## src/rtl/root_req_arbiter_pkg.sv

```systemverilog
// Shared definitions for the Root engine request arbiter.
package root_req_arbiter_pkg;

  // Arbiter FSM states
  typedef enum logic [2:0] {
    ST_IDLE  = 3'd0,
    ST_ISSUE = 3'd1,
    ST_WAIT  = 3'd2,
    ST_RESP  = 3'd3,
    ST_REJ   = 3'd4,
    ST_ABORT = 3'd5
  } state_t;

  // Q10.10 operand and result widths
  localparam int RADICAND_W = 10;
  localparam int DEGREE_W   = 3;
  localparam int RESULT_W   = 20;

endpackage

```

## src/rtl/root_req_arbiter_rr_pick.sv

```systemverilog
// Combinational round-robin picker: scans from ptr+1 upward with wrap and
// returns a one-hot grant, its index, and whether anything was requesting.
module root_req_arbiter_rr_pick #(
  parameter int N    = 4,
  parameter int IDXW = 2
) (
  input  logic [N-1:0]    i_req,
  input  logic [IDXW-1:0] i_ptr,
  output logic [N-1:0]    o_grant,
  output logic            o_any,
  output logic [IDXW-1:0] o_idx
);

  logic [IDXW-1:0] w_pos;

  // First requester after the pointer wins; the pointer itself is checked last
  always_comb begin
    o_grant = '0;
    o_any   = 1'b0;
    o_idx   = '0;
    w_pos   = '0;
    for (int k = 1; k <= N; k++) begin
      w_pos = IDXW'((int'(i_ptr) + k) % N);
      if (!o_any && i_req[w_pos]) begin
        o_any          = 1'b1;
        o_grant[w_pos] = 1'b1;
        o_idx          = w_pos;
      end
    end
  end

endmodule

```

## src/rtl/root_req_arbiter.sv

```systemverilog
// Shares one serial Q10.10 n-th root engine among NUM_REQ requesters:
// round-robin accept, operand hold towards the engine, timeout watchdog
// with engine reset, and immediate rejection of degree-0 requests.
module root_req_arbiter
  import root_req_arbiter_pkg::*;
#(
  parameter int NUM_REQ        = 4,
  parameter int TIMEOUT_CYCLES = 512
) (
  input  logic                           clk,
  input  logic                           rst,
  input  logic [NUM_REQ-1:0]             req_valid,
  output logic [NUM_REQ-1:0]             req_ready,
  input  logic [NUM_REQ*RADICAND_W-1:0]  req_radicand,
  input  logic [NUM_REQ*DEGREE_W-1:0]    req_degree,
  output logic [NUM_REQ-1:0]             resp_valid,
  output logic [RESULT_W-1:0]            resp_data,
  output logic                           resp_err,
  output logic                           eng_in_valid,
  output logic [RADICAND_W-1:0]          eng_in_data_1,
  output logic [DEGREE_W-1:0]            eng_in_data_2,
  input  logic                           eng_out_valid,
  input  logic [RESULT_W-1:0]            eng_out_data,
  output logic                           eng_rst
);

  localparam int IDXW = (NUM_REQ > 1) ? $clog2(NUM_REQ) : 1;
  localparam int TW   = (TIMEOUT_CYCLES > 1) ? $clog2(TIMEOUT_CYCLES) : 1;
  localparam logic [TW-1:0]      TMAX = TW'(TIMEOUT_CYCLES - 1);
  localparam logic [NUM_REQ-1:0] ONE  = NUM_REQ'(1);

  state_t                r_state;
  logic [IDXW-1:0]       r_ptr;
  logic [IDXW-1:0]       r_owner;
  logic [RADICAND_W-1:0] r_rad;
  logic [DEGREE_W-1:0]   r_deg;
  logic [TW-1:0]         r_timer;

  logic [NUM_REQ-1:0]    w_grant;
  logic                  w_any;
  logic [IDXW-1:0]       w_idx;
  logic [RADICAND_W-1:0] w_sel_rad;
  logic [DEGREE_W-1:0]   w_sel_deg;
  logic [NUM_REQ-1:0]    w_owner_oh;

  root_req_arbiter_rr_pick #(
    .N    (NUM_REQ),
    .IDXW (IDXW)
  ) u_pick (
    .i_req   (req_valid),
    .i_ptr   (r_ptr),
    .o_grant (w_grant),
    .o_any   (w_any),
    .o_idx   (w_idx)
  );

  // Operands of the requester the picker would accept this cycle
  always_comb begin
    w_sel_rad = '0;
    w_sel_deg = '0;
    for (int i = 0; i < NUM_REQ; i++) begin
      if (w_idx == IDXW'(i)) begin
        w_sel_rad = req_radicand[RADICAND_W*i +: RADICAND_W];
        w_sel_deg = req_degree[DEGREE_W*i +: DEGREE_W];
      end
    end
  end

  assign w_owner_oh    = ONE << r_owner;
  // The engine samples its operands combinationally while it computes,
  // so they come straight from the capture registers.
  assign eng_in_data_1 = r_rad;
  assign eng_in_data_2 = r_deg;

  // Arbitration FSM; every output pulse is registered on entry to its state
  always_ff @(posedge clk) begin
    if (rst) begin
      r_state      <= ST_IDLE;
      r_ptr        <= IDXW'(NUM_REQ - 1);
      r_owner      <= '0;
      r_rad        <= '0;
      r_deg        <= '0;
      r_timer      <= '0;
      req_ready    <= '0;
      resp_valid   <= '0;
      resp_data    <= '0;
      resp_err     <= 1'b0;
      eng_in_valid <= 1'b0;
      eng_rst      <= 1'b1;
    end else begin
      req_ready    <= '0;
      resp_valid   <= '0;
      resp_data    <= '0;
      resp_err     <= 1'b0;
      eng_in_valid <= 1'b0;
      eng_rst      <= 1'b0;
      case (r_state)
        ST_IDLE: begin
          if (w_any) begin
            req_ready <= w_grant;
            r_ptr     <= w_idx;
            r_owner   <= w_idx;
            r_rad     <= w_sel_rad;
            r_deg     <= w_sel_deg;
            if (w_sel_deg == '0) begin
              // Degree 0 has no root: answer with an error, engine untouched
              r_state    <= ST_REJ;
              resp_valid <= w_grant;
              resp_err   <= 1'b1;
            end else begin
              r_state      <= ST_ISSUE;
              eng_in_valid <= 1'b1;
            end
          end
        end
        ST_ISSUE: begin
          r_timer <= '0;
          r_state <= ST_WAIT;
        end
        ST_WAIT: begin
          // A result arriving on the expiry cycle still wins over the abort
          if (eng_out_valid) begin
            r_state    <= ST_RESP;
            resp_valid <= w_owner_oh;
            resp_data  <= eng_out_data;
          end else if (r_timer == TMAX) begin
            r_state    <= ST_ABORT;
            resp_valid <= w_owner_oh;
            resp_err   <= 1'b1;
            eng_rst    <= 1'b1;
          end else begin
            r_timer <= r_timer + 1'b1;
          end
        end
        ST_RESP, ST_REJ, ST_ABORT: begin
          r_state <= ST_IDLE;
        end
        default: begin
          r_state <= ST_IDLE;
        end
      endcase
    end
  end

endmodule
```

## config.mk

```make
export PLATFORM = ihp-sg13g2
export DESIGN_NAME = root_req_arbiter
export DESIGN_NICKNAME = d
export VERILOG_FILES = /design/src/rtl/root_req_arbiter_pkg.sv /design/src/rtl/root_req_arbiter_rr_pick.sv /design/src/rtl/root_req_arbiter.sv
export SDC_FILE = /design/constraint.sdc
export NUM_CORES = 1
export LEC_CHECK = 0
export ABC_AREA = 0
export BUFFER_PORTS_ARGS = -buffer_cell sg13g2_buf_4
export CAP_MARGIN = 20
export CORE_UTILIZATION = 45
export DETAILED_ROUTE_END_ITERATION = 12
export HOLD_SLACK_MARGIN = 0.08
export PLACE_DENSITY = 0.74
export SLEW_MARGIN = 20
export SYNTH_ARGS = -nofsm -noshare
export SYNTH_HDL_FRONTEND = slang
export SYNTH_SLANG_ARGS = --single-unit
export TNS_END_PERCENT = 100
```

## constraint.sdc

```tcl
create_clock -name clk -period 2.59 [get_ports clk]
set_input_delay 0 -clock clk [delete_from_list [all_inputs] [get_ports clk]]
set_output_delay 0 -clock clk [all_outputs]
set_load 0.02 [all_outputs]
```

==> summary.txt <==
routed len/inst: 25.0 µm
Lkg Pwr: 256 nW
PwrDens: 346 nW/µm²
Starting Density: 46.2%
Metal3 wire length: 6070 µm
first-pass GRT wire length: 21000 µm
fin worst setup slack: 0.417 ns
Max VDD drop: 5.95 mV
Required @ worst endpoint: 2.80 ns
Die Wd: 143 µm
largest net degree at the start of global routing: 17
hold path depth: 5
Final ANT Viol Nets: 0
Num CTS Buffers: 17
fmax: 0.460 GHz
final worst-path cycle share: 83.9%
Clock Sinks: 60
postcts setup bufs: 0
Min-Delay Path Class: primary input to flip-flop
top_reg_cell synth: dfrbpq_1
RePlAce Congestion: 0.598
core box area: 11400 µm²
DRT Wirelength: 13600 µm
GRT Overall Usage: 9.51%
post-route minimum period: 2.17 ns
num rows: 28
setup_tns: 0 ns
DIE AREA: 20500 µm²
Taps Inserted: 0
Final nets: 623
synthesis-to-finish area growth: 67.3%
element type at the critical path end: flip-flop
setup violation total in the final timing report: 0
CTS Hold Bufs: 58
H-Tree Depth: 4
Mapped Area: 5280 µm²
worst reg-to-reg path cell count: 8
Pre-Repair DR Iteration Count: 4
clk slew on worst S/H paths: 0.03 ns
sequential element share of the synthesized area: 55.7%
Iteration-0 DRC Markers: 169
antenna diode count: 0
Worst slew margin: 70.3%
Pwr Total: 3.05 mW
Setup CP Type: flip-flop to flip-flop
Worst-Margin Slew: 0.745 ns
Startpoint Class: flip-flop
final instance area: 8830 µm²
antenna violations before repair: 0
Worst Path Max Fanout: 8
WL Metal4: 355 µm
CTS resizes: 0
dpl hpwl: 10000 µm
die height: 143 µm
share of layout cells above drive strength 1: 26.0%
DR vias: 2814
number of remaining DRC errors: 0
Clock Latency Late Sink: 0.33 ns
Place WS: 0.801 ns
maxcap violations: 0
synth unique cells: 29
max-fanout violation count: 1
I/O Pins: 123
CTS root buffer: buf_4
cell count after synthesis: 280
Yosys warning count: 1
drt via density: 5.15
syn_area_per_cell: 18.9 µm²
vias in the first global route: 2935
max-slew violations: 0
CTS tree: built
skew final: 0.00295 ns
Buffers on Ports: 122
unrepaired setup endpoints after global routing: no
CP arrival: 2.38 ns
post-route Metal2 wirelength: 7180 µm
status: finished with violations
clock buffer depth: 2
failing checks: max-fanout violations
#FFs+latches synth: 60
dpl cell area: 7470 µm²
final hold viol count: 0
global route total overflow: 0
==> worst paths after layout <==
check | slack (ns) | endpoint | startpoint
worst max-delay path | 0.42 | eng_in_data_1[7]$_SDFFE_PP0P_ | r_ptr[0]$_SDFFE_PP1P_
worst min-delay path | 0.1 | resp_valid[0]$_SDFF_PP0_ | req_valid[3]
worst max register to register | 0.42 | eng_in_data_1[7]$_SDFFE_PP0P_ | r_ptr[0]$_SDFFE_PP1P_
worst min register to register | 0.29 | r_timer[8]$_SDFFE_PP0P_ | r_timer[8]$_SDFFE_PP0P_
==> cells in the final DEF (no fill, tap or decap), drive strengths merged, types with 8 or more instances in the layout <==
master	instances
buf	157
dfrbpq	60
tiehi	60
dlygate4sd3	58
nand2	40
nor2	31
a21oi	26
and2	24
o21ai	16
mux4	14
inv	12
nand3	8
==> critical path, stage by stage (launching register included) <==
cell	delay [ns]
dfrbpq_1	0.22
nand2b_1	0.11
o21ai_1	0.06
a221oi_1	0.60
buf_1	0.31
mux4_1	0.26
dlygate4sd3_1	0.38
nand2_1	0.05
a21oi_1	0.06
==> state kept, by name (all words and copies together), names as in the netlist <==
register and count:
r_owner 2, eng_in_data_1 10, resp_valid 4, eng_rst 1
r_state 3, eng_in_data_2 3, r_ptr 2, r_timer 9
resp_data 20, req_ready 4, eng_in_valid 1, resp_err 1
==> power by group <==
group | total, mW | internal, mW | switching (mW)
registers | 1.47 | 1.42 | 0.0545
logic | 0.851 | 0.488 | 0.362
clock network | 0.730 | 0.468 | 0.261
==> layer usage <==
metal	share of wire, %	vias to the layer above	GRT usage, %
Metal3	45	67	14.5
Metal1	-	1501	-
Metal2	53	1244	24.7
Metal4	2.6	2	0
Metal5	0.20	-	0
==> Yosys cell counts (2+ instances only) <==
| cell | instances | area, µm² |
|---|---|---|
| dfrbpq_1 | 60 | 2940 |
| nand2_1 | 39 | 283 |
| nor2_1 | 31 | 225 |
| a21oi_1 | 26 | 236 |
| and2_1 | 24 | 218 |
| o21ai_1 | 16 | 145 |
| mux4_1 | 14 | 533 |
| inv_1 | 8 | 43.5 |
| nand3_1 | 8 | 72.6 |
| buf_1 | 6 | 43.5 |
| nand2b_1 | 6 | 54.4 |
| nor2b_1 | 5 | 45.4 |
| nor3_1 | 5 | 45.4 |
| a22oi_1 | 4 | 43.4 |
| a21o_1 | 3 | 38.1 |
| and3_1 | 3 | 38.1 |
| nand3b_1 | 3 | 38.1 |
| nor4_1 | 3 | 32.7 |
| or2_1 | 3 | 27.2 |
| buf_2 | 2 | 18.1 |
| buf_4 | 2 | 29.0 |
| buf_8 | 2 | 47.2 |
==> cell type report <==
class	instances	area [µm²]
fill	425	2600
multi-input combinational	199	2150
sequential	60	2940
timing repair buffer	198	2850
clock inverter	4	21.8
clock buffer	17	392
inverter	8	43.5
tie	60	435
==> metrics by stage <==
stage,std cells,util [%],hold slack [ns]
5_1_grt,546,77.3,0.108
6_report,546,77.3,0.0964
2_1_floorplan,339,-,0.0865
3_5_place_dp,467,65.4,0.151
4_1_cts,546,77.3,0.0865
3_3_place_gp,467,65.4,0.150
==> logic make-up after synthesis <==
group / count (synthesis) / share of synthesized area (%)
compound gates: 50 / 9.03
flops: 60 / 55.7
buf+inv: 20 / 3.44
other cells: 1 / 0.137
simple gates: 135 / 21.6
mux: 14 / 10.1
Power figures use the tool's default switching activity.
